<file path="src/rtl/spm_pkg.sv">
// Shared types and helpers for the serial-parallel multiply-accumulate engine.
package spm_pkg;

  localparam int SPM_WIDTH_DEFAULT = 32;

  // Widest accumulator the extension helper can produce.
  localparam int SPM_EXT_MAX = 256;

  typedef enum logic [1:0] {
    IDLE = 2'd0,
    MUL  = 2'd1,
    ACC  = 2'd2,
    FIN  = 2'd3
  } spm_state_t;

  // Bits at and above pw are filled with 'fill' (sign bit, or 0 for zero-extension).
  function automatic logic [SPM_EXT_MAX-1:0] ext(
    input logic [SPM_EXT_MAX-1:0] p,
    input int                     pw,
    input logic                   fill
  );
    logic [SPM_EXT_MAX-1:0] r;
    for (int i = 0; i < SPM_EXT_MAX; i++) begin
      r[i] = (i < pw) ? p[i] : fill;
    end
    return r;
  endfunction

endpackage

</file>
<file path="src/rtl/spm_shift_add.sv">
// Radix-2 shift-add datapath: one multiplier bit per step, LSB first.
// The upper half accumulates in WIDTH+1 bits, so neither signed nor unsigned sums can overflow.
module spm_shift_add
  import spm_pkg::*;
#(
  parameter int WIDTH = SPM_WIDTH_DEFAULT
) (
  input  logic                 clk,
  input  logic                 rst,
  input  logic                 load,
  input  logic                 step,
  input  logic                 signed_mode,
  input  logic [WIDTH-1:0]     mc,
  input  logic [WIDTH-1:0]     mp_in,
  output logic [2*WIDTH-1:0]   product,
  output logic                 last
);

  localparam int CW = $clog2(WIDTH);

  logic [2*WIDTH-1:0] pp_q, pp_d;
  logic [CW-1:0]      cnt_q, cnt_d;
  logic [WIDTH:0]     hi_ext;
  logic [WIDTH:0]     mc_ext;
  logic [WIDTH:0]     sum;

  assign last    = (cnt_q == '0);
  assign product = pp_q;

  always_comb begin
    pp_d   = pp_q;
    cnt_d  = cnt_q;
    hi_ext = {signed_mode & pp_q[2*WIDTH-1], pp_q[2*WIDTH-1:WIDTH]};
    mc_ext = {signed_mode & mc[WIDTH-1], mc};
    sum    = hi_ext;
    // The multiplier's sign bit carries weight -2^(WIDTH-1) in two's complement.
    if (pp_q[0]) begin
      sum = (signed_mode && last) ? (hi_ext - mc_ext) : (hi_ext + mc_ext);
    end

    if (load) begin
      pp_d  = {{WIDTH{1'b0}}, mp_in};
      cnt_d = CW'(WIDTH - 1);
    end else if (step) begin
      pp_d = {sum, pp_q[WIDTH-1:1]};
      if (cnt_q != '0) begin
        cnt_d = cnt_q - 1'b1;
      end
    end
  end

  always_ff @(posedge clk or posedge rst) begin
    if (rst) begin
      pp_q  <= '0;
      cnt_q <= '0;
    end else begin
      pp_q  <= pp_d;
      cnt_q <= cnt_d;
    end
  end

endmodule

</file>
<file path="src/rtl/spm_mac.sv">
// Serial-parallel multiply-accumulate: WIDTH+2 edges start-to-done (WIDTH+3 with accumulate).
// start is ignored while busy; no queueing, operands are captured only on acceptance.
module spm_mac
  import spm_pkg::*;
#(
  parameter int WIDTH     = SPM_WIDTH_DEFAULT,
  parameter int ACC_WIDTH = 2*WIDTH + 8
) (
  input  logic                   clk,
  input  logic                   rst,
  input  logic [WIDTH-1:0]       mc,
  input  logic [WIDTH-1:0]       mp,
  input  logic                   start,
  input  logic                   signed_mode,
  input  logic                   acc_en,
  input  logic                   acc_clr,
  output logic                   busy,
  output logic                   done,
  output logic [2*WIDTH-1:0]     prod,
  output logic [ACC_WIDTH-1:0]   acc,
  output logic                   acc_ovf
);

  spm_state_t state_q, state_d;

  logic                 busy_q, busy_d;
  logic                 done_q, done_d;
  logic [2*WIDTH-1:0]   prod_q, prod_d;
  logic [ACC_WIDTH-1:0] acc_q, acc_d;
  logic                 ovf_q, ovf_d;
  logic [ACC_WIDTH-1:0] sum_q, sum_d;
  logic                 sum_ovf_q, sum_ovf_d;
  logic [WIDTH-1:0]     mc_q, mc_d;
  logic                 sgn_q, sgn_d;
  logic                 acc_en_q, acc_en_d;

  logic                 load;
  logic                 step;
  logic                 last;
  logic [2*WIDTH-1:0]   product;
  logic [ACC_WIDTH-1:0] prod_ext;
  logic [ACC_WIDTH:0]   acc_add;
  logic                 add_ovf;

  spm_shift_add #(
    .WIDTH (WIDTH)
  ) u_shift_add (
    .clk         (clk),
    .rst         (rst),
    .load        (load),
    .step        (step),
    .signed_mode (sgn_q),
    .mc          (mc_q),
    .mp_in       (mp),
    .product     (product),
    .last        (last)
  );

  assign prod_ext = ACC_WIDTH'(ext(SPM_EXT_MAX'(product), 2*WIDTH,
                                   sgn_q & product[2*WIDTH-1]));

  assign busy    = busy_q;
  assign done    = done_q;
  assign prod    = prod_q;
  assign acc     = acc_q;
  assign acc_ovf = ovf_q;

  always_comb begin
    state_d   = state_q;
    busy_d    = busy_q;
    done_d    = 1'b0;
    prod_d    = prod_q;
    acc_d     = acc_q;
    ovf_d     = ovf_q;
    sum_d     = sum_q;
    sum_ovf_d = sum_ovf_q;
    mc_d      = mc_q;
    sgn_d     = sgn_q;
    acc_en_d  = acc_en_q;
    load      = 1'b0;
    step      = 1'b0;

    acc_add = {1'b0, acc_q} + {1'b0, prod_ext};
    add_ovf = sgn_q ? ((acc_q[ACC_WIDTH-1] == prod_ext[ACC_WIDTH-1]) &&
                       (acc_add[ACC_WIDTH-1] != acc_q[ACC_WIDTH-1]))
                    : acc_add[ACC_WIDTH];

    case (state_q)
      IDLE: begin
        if (start) begin
          state_d  = MUL;
          busy_d   = 1'b1;
          load     = 1'b1;
          mc_d     = mc;
          sgn_d    = signed_mode;
          acc_en_d = acc_en;
        end
      end
      MUL: begin
        step = 1'b1;
        if (last) begin
          state_d = acc_en_q ? ACC : FIN;
        end
      end
      ACC: begin
        // Sum is staged so acc becomes visible on the same edge as prod and done.
        state_d = FIN;
        if (acc_clr) begin
          sum_d     = prod_ext;
          sum_ovf_d = 1'b0;
        end else begin
          sum_d     = acc_add[ACC_WIDTH-1:0];
          sum_ovf_d = ovf_q | add_ovf;
        end
      end
      FIN: begin
        state_d = IDLE;
        busy_d  = 1'b0;
        done_d  = 1'b1;
        prod_d  = product;
        if (acc_en_q) begin
          acc_d = sum_q;
          ovf_d = sum_ovf_q;
        end
      end
      default: state_d = IDLE;
    endcase

    // In the ACC cycle the clear is already folded into the staged sum.
    if (acc_clr && (state_q != ACC)) begin
      acc_d = '0;
      ovf_d = 1'b0;
    end
  end

  always_ff @(posedge clk or posedge rst) begin
    if (rst) begin
      state_q   <= IDLE;
      busy_q    <= 1'b0;
      done_q    <= 1'b0;
      prod_q    <= '0;
      acc_q     <= '0;
      ovf_q     <= 1'b0;
      sum_q     <= '0;
      sum_ovf_q <= 1'b0;
      mc_q      <= '0;
      sgn_q     <= 1'b0;
      acc_en_q  <= 1'b0;
    end else begin
      state_q   <= state_d;
      busy_q    <= busy_d;
      done_q    <= done_d;
      prod_q    <= prod_d;
      acc_q     <= acc_d;
      ovf_q     <= ovf_d;
      sum_q     <= sum_d;
      sum_ovf_q <= sum_ovf_d;
      mc_q      <= mc_d;
      sgn_q     <= sgn_d;
      acc_en_q  <= acc_en_d;
    end
  end

endmodule

</file>
<file path="config.mk">
export PLATFORM = ihp-sg13g2
export DESIGN_NAME = spm_mac
export DESIGN_NICKNAME = d
export VERILOG_FILES = /design/src/rtl/spm_pkg.sv /design/src/rtl/spm_shift_add.sv /design/src/rtl/spm_mac.sv
export SDC_FILE = /design/constraint.sdc
export NUM_CORES = 1
export LEC_CHECK = 0
export ABC_AREA = 1
export BUFFER_PORTS_ARGS = -buffer_cell sg13g2_buf_2
export CORE_UTILIZATION = 40
export CTS_BUF_LIST = sg13g2_buf_4 sg13g2_buf_8 sg13g2_buf_16
export DETAILED_ROUTE_END_ITERATION = 16
export PLACE_DENSITY = 0.67
export SYNTH_ARGS = -nofsm -noshare
export SYNTH_HDL_FRONTEND = slang
export SYNTH_SLANG_ARGS = --single-unit
export TNS_END_PERCENT = 5
</file>
<file path="constraint.sdc">
create_clock -name clk -period 8.2 [get_ports clk]
set_input_delay 1.64 -clock clk [delete_from_list [all_inputs] [get_ports clk]]
set_output_delay 1.64 -clock clk [all_outputs]
set_load 0.05 [all_outputs]
</file>
==> results by group, run 1 <==
Timing
  • Worst Clk Skew: 0.00731 ns
  • TNS Setup: 0 ns
  • Max Slew Vio Count: 0
  • RSZ-0062 raised after global routing: false
  • PnR worst setup slack: 4.50 ns
  • Final hold vios: 0
  • Setup-failing EPs final: 0
  • Max Fclk: 0.270 GHz
  • Relative slew slack: 0.772
  • Max-fanout violation count: 0
  • Period utilisation layout: 0.451
  • Slew @ Worst Pin: 0.570 ns
  • Tmin final: 3.70 ns

Floorplan
  • Initial Util: 0.403
  • Die X-Extent: 331 um
  • # IOs: 209
  • TAP cells: 0
  • Row count: 78
  • Core area: 87200 um2
  • Die H: 331 um
  • Die ar.: 110000 um2

Clocking
  • CTS max path bufs: 3
  • Root Driver: buf_16
  • Clock Latency Late Sink: 0.28 ns
  • Clock Pin Slew Worst Setup and Hold Paths: 0.02 ns
  • TritonCTS clock tree: done
  • Depth of the CTS H-tree: 3
  • CTS Buf Count: 49
  • Setup Fix Bufs, Post-CTS: 0
  • Hold-fix buffers at CTS: 0
  • Post-cts sizing count: 0
  • CTS sink count: 317

Global route
  • First-pass GRT wire length: 116000 um
  • Vias in the first global route: 17800
  • Initial antenna violation count: 0
  • Gr usage total: 0.0871
  • Total grt overflow: 0
  • Largest net degree at the start of global routing: 9

Synthesis
  • Seq/Total Area, Yosys: 0.442
  • Post-synthesis area per instance: 13.5 um2
  • Netlist Area Pre-Place: 35100 um2
  • Syn_nets: 2667
  • Synth top area cells: dfrbpq_1 44%, o21ai_1 9.6%, nand2_1 8.3%, nor2_1 5.9%, a21oi_1 5.9%
  • Yosys Warn Count: 1
  • Post-synth cell types: 33
  • Cell accounting for the most synthesized area: dfrbpq_1
  • Flops & latches, synth: 317
  • Syn Inst Count: 2597
  • Yosys top cell area share: 0.442

Pwr
  • Worst vdd ir: 0.00640 V
  • Clock power share: 0.200
  • Gate power share: 0.355
  • Static Leakage: 3220 nW
  • Switching power: 2.31 mW
  • Int Power: 4.42 mW
  • Sw Ratio: 0.343
  • Reg power frac: 0.444
  • Cell Pwr Density: 173 nW/um2

Worst setup path
  • Worst Path Max Fanout: 8
  • Most common cell on crit path: nand2_1
  • Arrival @ worst endpoint: 3.86 ns
  • Critical path startpoint category: register
  • WP data required: 8.36 ns
  • Critical-path top delay cell: nand4_1
  • Crit-path max cell delay: 0.53 ns
  • Crit end category: register
  • Worst setup path class: reg2reg

Detailed routing
  • Antenna Nets Post-Route: 0
  • Pre-antenna DRT Iters: 5
  • Metal4 wire len: 1740 um
  • Wire length on Metal2: 36900 um
  • Routed WL per cell: 25.8 um
  • Via Count: 17500
  • Metal3 wire length: 35900 um
  • Post-Route WL: 74600 um
  • DRC: 0
  • Initial drt markers: 753
  • Vias per cell: 6.04

Job
  • Max-cap viol count: 0

Placed design
  • Final Wtd Congestion: 0.519
  • Setup slack at placement: 4.40 ns
  • DP HPWL: 60900 um
  • PortBufs: 208

Cells and area
  • # diodes: 0
  • Share of layout cells above drive strength 1: 0.125
  • Area grow syn2layout: 11.1%
  • Nets: 2967

Hold path
  • HP Class: reg2reg

Run status
  • Status: finished, final reports clean
## cell families after synthesis
logic type | count (synthesis) | synth area share
buffers and inverters | 496 | 0.103
AO/OA/AOI/OAI | 682 | 0.185
AND/OR/NAND/NOR | 1017 | 0.234
flip-flops | 317 | 0.442
XOR/XNOR | 76 | 0.0314
multiplexers | 9 | 0.00465
## cell usage after synthesis, drive strengths merged
cell    count
mux2        9
buf       159
nand2     461
a21o        7
nand4       5
a22oi      39
inv       337
xnor2      60
nand3b     14
and2        9
nor3       19
nor4        1
xor2       16
o21ai     373
nand3     109
a21oi     227
nor2b      54
nand2b     44
a221oi     36
dfrbpq    317
nor2      301
## metal layers
layer / up-vias / global-route usage / part of all wire
Metal1: 9248 / - / -
Metal2: 7949 / 0.198 / 0.49
Metal3: 287 / 0.153 / 0.48
Metal4: 9 / 0.00142 / 0.023
Metal5: - / 0 / 0.00087
## sequential cells by signal (all words and copies together) (netlist names)
register / count
sgn_q: 1
busy: 1
done: 1
state_q: 2
u_shift_add.product: 64
u_shift_add.cnt_q: 5
sum_ovf_q: 1
acc_en_q: 1
acc: 72
prod: 64
acc_ovf: 1
sum_q: 72
mc_q: 32
## power by group through the flow
stage / registers [mW] / logic, mW / clock network [mW]
detailed placement: 3.01 / 2.38 / 0
global placement: 3.00 / 2.32 / 0
finish: 2.99 / 2.39 / 1.35
floorplan: 3.14 / 1.76 / 0
global route: 3.04 / 2.69 / 1.41
CTS: 3.00 / 2.39 / 1.35
## critical path: cells and delay by family (launching register included)
family / cells / cell delay [ns]
compound gates: 2 / 0.24
buf+inv: 2 / 0.35
flops: 1 / 0.29
simple gates: 37 / 2.70
## metrics by stage
step | cell area [um2] | util | total power, mW | hold WS, ns | cells
6_report | 39000 | 0.447 | 6.73 | 0.285 | 2896
3_3_place_gp | 36700 | 0.421 | 5.32 | 0.278 | 2846
5_1_grt | 39000 | 0.447 | 7.14 | 0.293 | 2896
3_5_place_dp | 36700 | 0.421 | 5.39 | 0.280 | 2846
2_1_floorplan | 35100 | - | 4.90 | 0.267 | 2597
4_1_cts | 39000 | 0.447 | 6.74 | 0.282 | 2896
## final timing paths
kind	start	end	slack, ns	depth (start not counted)
max	sgn_q$_DFFE_PP0P_	u_shift_add.product[62]$_DFFE_PP0P_	4.50	41
min	prod[16]$_DFFE_PP0P_	prod[16]$_DFFE_PP0P_	0.29	2
max reg2reg	sgn_q$_DFFE_PP0P_	u_shift_add.product[62]$_DFFE_PP0P_	4.50	41
min reg2reg	prod[16]$_DFFE_PP0P_	prod[16]$_DFFE_PP0P_	0.29	2
max in group asynchronous	rst	sum_q[8]$_DFFE_PP0P_	4.70	10
min in group asynchronous	rst	mc_q[28]$_DFFE_PP0P_	1.67	2
## cell type report
cell class,count,area (um2)
fillers,5335,48200
multi-input cells,1784,16000
flip-flops and latches,317,15500
repair buffers,408,3340
clock buffers,50,2250
inverters,337,1900
## cell usage in the layout (no fill, tap or decap), types with 9 or more instances in the layout
cell type,n
nor2_1,287
buf_1,200
a221oi_1,36
o21ai_1,373
xor2_1,16
a22oi_1,39
nand2_1,400
nand2b_1,37
a21oi_1,227
dfrbpq_1,317
xnor2_1,60
nor2b_1,53
nor2_2,14
nand3b_1,14
nand2_2,61
nor3_1,18
buf_2,208
and2_1,9
mux2_1,9
buf_16,49
nand3_1,109
inv_1,316
inv_2,15
Power figures use the tool's default switching activity.
==> inputs of run 2 (changes only) <==
--- a/config.mk
+++ b/config.mk
@@ -10,7 +10,7 @@
 export CORE_UTILIZATION = 40
 export CTS_BUF_LIST = sg13g2_buf_4 sg13g2_buf_8 sg13g2_buf_16
 export DETAILED_ROUTE_END_ITERATION = 16
-export PLACE_DENSITY = 0.67
+export PLACE_DENSITY = 0.7
 export SYNTH_ARGS = -nofsm -noshare
 export SYNTH_HDL_FRONTEND = slang
 export SYNTH_SLANG_ARGS = --single-unit
==> constraint.sdc (replaced) <==
create_clock -name clk -period 3.2 [get_ports clk]
set_input_delay 0.64 -clock clk [delete_from_list [all_inputs] [get_ports clk]]
set_output_delay 0.64 -clock clk [all_outputs]
set_load 0.05 [all_outputs]
==> results by group, run 2 (synthesis gave the netlist of run 1 again) <==
Run status
  • Status: finished with violations
  • Failing checks: negative setup slack

Worst setup path
  • WP data required: 3.34 ns
  • Reg2reg start: mc_q[0]$_DFFE_PP0P_
  • Critical path startpoint category: register
  • Worst setup path class: reg2reg
  • Register-to-Register Path Depth: 40
  • Arrival @ worst endpoint: 3.53 ns
  • Crit-path max cell delay: 0.19 ns
  • Crit Reg-Reg Endpoint: u_shift_add.product[39]$_DFFE_PP0P_
  • Crit end category: register
  • Worst Path Max Fanout: 4
  • Critical-path top delay cell: dfrbpq_2
  • Flop2flop setup slack: -0.19 ns
  • Most common cell on crit path: buf_1

Timing
  • Final hold vios: 0
  • PnR worst setup slack: -0.187 ns
  • Max-fanout violation count: 0
  • RSZ-0062 raised after global routing: true
  • Period utilisation layout: 1.06
  • Relative slew slack: 0.808
  • Setup-failing EPs final: 4
  • Worst Clk Skew: 0.00919 ns
  • Max Slew Vio Count: 0
  • Slew @ Worst Pin: 0.480 ns
  • Max Fclk: 0.295 GHz
  • Tmin final: 3.39 ns

Placed design
  • DP HPWL: 62200 um
  • Placed Cells incl. Taps: 2867
  • Final Wtd Congestion: 0.524
  • PortBufs: 208

Cells and area
  • Fillers: 5268
  • Share of layout cells above drive strength 1: 0.153
  • Non-filler instance count after layout: 3005
  • Register area: 15500 um2
  • Nets: 3076
  • Most frequent cells in the layout: 373 x o21ai_1, 351 x nand2_1, 315 x inv_1
  • Area grow syn2layout: 14.4%
  • Area of the multi-input gates: 16200 um2
  • # diodes: 0
  • Commonest non-fill, non-tap cell in the layout: o21ai_1
  • Final Util: 0.461

Clocking
  • CTS sink count: 317
  • Hold-fix buffers at CTS: 0
  • CTS Buf Count: 49
  • TritonCTS clock tree: done
  • Clock Pin Slew Worst Setup and Hold Paths: 0.02 ns
  • Clock Latency Late Sink: 0.28 ns
  • CTS max path bufs: 3
  • Root Driver: buf_16
  • Depth of the CTS H-tree: 3

Detailed routing
  • Via Count: 18300
  • Routed WL per cell: 26.2 um
  • Vias per cell: 6.08
  • Post-Route WL: 78800 um
  • Initial drt markers: 914
  • DRC: 0
  • Antenna Nets Post-Route: 0
  • Pre-antenna DRT Iters: 5

Pwr
  • Cell Pwr Density: 448 nW/um2
  • Worst vdd ir: 0.0130 V
  • Static Leakage: 3160 nW
  • Overall Power: 18.0 mW

Floorplan
  • Die ar.: 110000 um2
  • TAP cells: 0
  • Core area: 87200 um2
  • Die X-Extent: 331 um
  • # IOs: 209
  • Die H: 331 um
  • Row count: 78
  • Initial Util: 0.403

Global route
  • Initial antenna violation count: 0
  • Vias in the first global route: 18200
  • Gr usage total: 0.0900
  • First-pass GRT wire length: 120000 um
  • Total grt overflow: 0
  • Largest net degree at the start of global routing: 9

Job
  • Max-cap viol count: 0

Hold path
  • Worst hold stages: 2
  • Beginning of the worst hold path: prod[5]$_DFFE_PP0P_
  • HP Class: reg2reg
  • Endpoint, Worst Hold: prod[5]$_DFFE_PP0P_
run 2: cell count changes in the layout (fill, tap and decap cells not counted), sizes merged:
cell and delta:
buf +109
run 2: what timing repair did:
action / 4_1_cts / 5_1_grt
setup buffers: 44 / 49
endpoints found under the hold margin: 0 / 0
pin swaps: 14 / 29
cloned: 0 / 0
setup endpoints to repair: 4 / 22
resized for setup: 11 / 66
run 2: metrics by stage:
| stage | instance area, um2 | setup WS (ns) | setup TNS [ns] | hold WS, ns |
|---|---|---|---|---|
| after floorplan | 35100 | 0.240 | 0 | 0.267 |
| after global placement | 37000 | 0.0565 | 0 | 0.277 |
| after detailed placement | 37000 | -0.107 | -0.179 | 0.280 |
| after CTS | 39600 | -0.0346 | -0.0412 | 0.283 |
| after global routing | 40200 | -0.454 | -2.50 | 0.300 |
| final | 40200 | -0.187 | -0.303 | 0.283 |
run 2: per-layer routing:
layer	up-vias	wire length, um	GRT usage	share of wire
Metal5	-	26	0	0.00033
Metal4	6	3130	0.00204	0.040
Metal3	504	37500	0.159	0.48
Metal2	8280	38100	0.203	0.48
Metal1	9492	-	-	-
run 2: how the worst max path moves through the flow:
| stage | start | endpoint |
|---|---|---|
| 2_1_floorplan | acc[0]$_DFFE_PP0P_ | sum_ovf_q$_DFFE_PP0P_ |
| 3_3_place_gp | acc[0]$_DFFE_PP0P_ | sum_ovf_q$_DFFE_PP0P_ |
| 3_5_place_dp | mc_q[3]$_DFFE_PP0P_ | u_shift_add.product[63]$_DFFE_PP0P_ |
| 4_1_cts | mc_q[0]$_DFFE_PP0P_ | u_shift_add.product[63]$_DFFE_PP0P_ |
| 5_1_grt | mc_q[0]$_DFFE_PP0P_ | u_shift_add.product[39]$_DFFE_PP0P_ |
| 6_report | mc_q[0]$_DFFE_PP0P_ | u_shift_add.product[39]$_DFFE_PP0P_ |
run 2: cell type report:
class / count / share of cell area
Clock buffer: 50 / 0.0559
Inverter: 337 / 0.0476
Multi-Input combinational cell: 1784 / 0.404
Sequential cell: 317 / 0.387
Timing Repair Buffer: 517 / 0.106
run 2: critical path, delay by kind of cell (launching register included):
family,cells,cell delay [ns]
AO/OA/AOI/OAI,4,0.39
buffers and inverters,29,2.01
AND/OR/NAND/NOR,6,0.55
flip-flops,1,0.19
XOR/XNOR,1,0.12
run 2: where the power goes:
group	internal, mW	total, mW	switching [mW]
logic	2.45	6.90	4.46
registers	7.01	7.65	0.634
clock network	2.25	3.45	1.20
==> inputs of run 3 (changes only) <==
--- a/config.mk
+++ b/config.mk
@@ -5,12 +5,11 @@
 export SDC_FILE = /design/constraint.sdc
 export NUM_CORES = 1
 export LEC_CHECK = 0
-export ABC_AREA = 1
 export BUFFER_PORTS_ARGS = -buffer_cell sg13g2_buf_2
 export CORE_UTILIZATION = 40
 export CTS_BUF_LIST = sg13g2_buf_4 sg13g2_buf_8 sg13g2_buf_16
 export DETAILED_ROUTE_END_ITERATION = 16
-export PLACE_DENSITY = 0.7
+export PLACE_DENSITY = 0.69
 export SYNTH_ARGS = -nofsm -noshare
 export SYNTH_HDL_FRONTEND = slang
 export SYNTH_SLANG_ARGS = --single-unit
==> results by group, run 3 <==
Cells and area
  • Share of layout cells above drive strength 1: 0.109
  • Non-filler instance count after layout: 3020
  • Area grow syn2layout: 11.5%
  • Commonest non-fill, non-tap cell in the layout: nand2_1
  • # diodes: 0
  • Most frequent cells in the layout: 457 x nand2_1, 359 x buf_1, 305 x dfrbpq_1
  • Nets: 3091

Floorplan
  • # IOs: 209
  • Die X-Extent: 345 um
  • TAP cells: 0
  • Initial Util: 0.405
  • Die H: 345 um
  • Core area: 94600 um2
  • Row count: 81
  • Die ar.: 119000 um2

Clocking
  • Clock Latency Late Sink: 0.28 ns
  • CTS max path bufs: 3
  • Root Driver: buf_16
  • CTS sink count: 317
  • TritonCTS clock tree: done
  • CTS Buf Count: 49
  • Depth of the CTS H-tree: 3
  • Clock Pin Slew Worst Setup and Hold Paths: 0.03 ns

Global route
  • Initial antenna violation count: 0
  • Total grt overflow: 0
  • First-pass GRT wire length: 135000 um
  • Largest net degree at the start of global routing: 9
  • Gr usage total: 0.0951
  • Vias in the first global route: 19200

Pwr
  • Overall Power: 18.4 mW
  • Static Leakage: 3480 nW
  • Cell Pwr Density: 430 nW/um2
  • Worst vdd ir: 0.0104 V

Detailed routing
  • DRC: 0
  • Via Count: 19700
  • Pre-antenna DRT Iters: 5
  • Antenna Nets Post-Route: 0
  • Post-Route WL: 89200 um
  • Routed WL per cell: 29.5 um
  • Vias per cell: 6.54
  • Initial drt markers: 1346

Worst setup path
  • WP data required: 3.35 ns
  • Worst setup path class: reg2reg
  • Arrival @ worst endpoint: 3.35 ns
  • Critical path startpoint category: register
  • Worst Path Max Fanout: 7
  • Crit end category: register

Synthesis
  • Seq/Total Area, Yosys: 0.405
  • Xor/xnor share of the synthesized area: 0.0904
  • Compound-Gate Fraction of Synth Area: 0.151
  • Flops & latches, synth: 317
  • Synth top area cells: dfrbpq_1 40%, nand2_1 8.6%, o21ai_1 6.7%, xnor2_1 6.2%, buf_1 5.7%
  • Fraction of the mapped netlist area in simple logic gates: 0.241
  • Most numerous cell in the Yosys netlist: nand2_1
  • Yosys top cell area share: 0.405
  • Post-synthesis area per instance: 14.1 um2
  • Post-synth cell types: 37
  • Netlist Area Pre-Place: 38400 um2
  • Cell accounting for the most synthesized area: dfrbpq_1
  • Commonest cells in the netlist: 457 x nand2_1, 317 x dfrbpq_1, 301 x buf_1, 282 x o21ai_1, 204 x nor2_1
  • Fraction of synthesized area in multiplexers: 0.0298
  • Largest family of logic cells by synthesized area: simple AND/OR/NAND/NOR gates
  • Syn Inst Count: 2726
  • Most common flop cell mapped by yosys: dfrbpq_1
  • Syn_nets: 2796
  • Yosys Warn Count: 1

Timing
  • Worst Clk Skew: 0.00730 ns
  • Tmin final: 3.20 ns
  • Max-fanout violation count: 0
  • RSZ-0062 raised after global routing: true
  • Setup-failing EPs final: 0
  • Final hold vios: 0
  • Relative slew slack: 0.819
  • Hold Worst Slack: 0.281 ns
  • TNS Setup: 0 ns
  • Max Fclk: 0.313 GHz
  • Max Slew Vio Count: 0
  • Slew @ Worst Pin: 0.454 ns
  • Period utilisation layout: 0.999

Hold path
  • HP Class: reg2reg

Placed design
  • DP HPWL: 70900 um
  • PortBufs: 208
  • Final Wtd Congestion: 0.503
  • Placed Cells incl. Taps: 2947

Job
  • Max-cap viol count: 0

Run status
  • Status: finished, final reports clean
==> run 3: changes by cell type after synthesis, sizes merged, moves of 28 or more <==
cell   previous run  this run
a21oi           227       174
a22oi            39        67
and2              9        47
buf             159       351
inv             337        70
mux2              9        63
nand4             5        58
nor2            301       204
nor3             19        49
o21ai           373       282
or2               0        46
xnor2            60       164
xor2             16        75
==> run 3: kinds of logic (layout without fill, tap and decap cells) <==
kind of cell    count (synthesis)  in the layout
buf+inv                       421            715
xor+xnor                      239            239
flops                         317            317
mux                            63             63
compound gates                589            589
simple gates                 1097           1097
==> run 3: timing repair <==
item,in CTS,in global routing
endpoints found under the hold margin,0,0
resized for setup,4,41
setup endpoints to repair,10,31
hold buffers,0,0
setup buffers,8,15
pin swaps,5,31
==> run 3: cell type report <==
class,count,area [um2]
clock buffers,50,2250
repair buffers,595,4850
multi-input cells,1988,19700
flip-flops and latches,317,15600
fillers,5703,51900
inverters,70,388
==> run 3: power breakdown <==
part	switching [mW]	internal (mW)
Combinational	4.31	2.86
Sequential	0.788	6.93
Clock	1.24	2.25
Total	6.33	12.0
==> run 3: worst paths after layout <==
check / start / to / slack [ns] / cells after the start
worst max register to register: mc_q[3]$_DFFE_PP0P_ / u_shift_add.product[62]$_DFFE_PP0P_ / 0.003 / 22
worst min-delay path: prod[13]$_DFFE_PP0P_ / prod[13]$_DFFE_PP0P_ / 0.28 / 2
worst max-delay path: mc_q[3]$_DFFE_PP0P_ / u_shift_add.product[62]$_DFFE_PP0P_ / 0.003 / 22
max in group asynchronous: rst / sum_q[67]$_DFFE_PP0P_ / 1.63 / 6
min in group asynchronous: rst / sum_q[52]$_DFFE_PP0P_ / 0.80 / 3
worst min register to register: prod[13]$_DFFE_PP0P_ / prod[13]$_DFFE_PP0P_ / 0.28 / 2
==> run 3: through the flow <==
step                setup WS [ns]  cell area (um2)   util
floorplan                   0.174            38400      -
global placement           -0.105            40100  0.424
detailed placement         -0.155            40100  0.424
CTS                       -0.0194            42500  0.449
global route               -0.204            42800  0.452
finish                    0.00295            42800  0.452
==> run 3: routing by layer <==
metal	up-vias	global-route usage	wire (um)
Metal3	646	0.150	38800
Metal1	9934	-	-
Metal2	9161	0.235	46400
Metal4	5	0.00259	3880
Metal5	-	0	7
==> run 3: critical path: stages (launching register included) <==
cell      delay (ns)
dfrbpq_1        0.18
or4_1           0.26
nor4_2          0.14
buf_2           0.13
and4_1          0.19
buf_1           0.16
nand4_1         0.18
buf_1           0.15
a21oi_1         0.09
a21oi_1         0.08
a221oi_1        0.24
or2_1           0.13
nand4_1         0.14
nand4_1         0.13
o21ai_1         0.13
buf_1           0.13
nand2_2         0.06
buf_1           0.09
o21ai_1         0.05
a21o_1          0.12
o21ai_1         0.11
nand4_1         0.13
nand3b_1        0.06
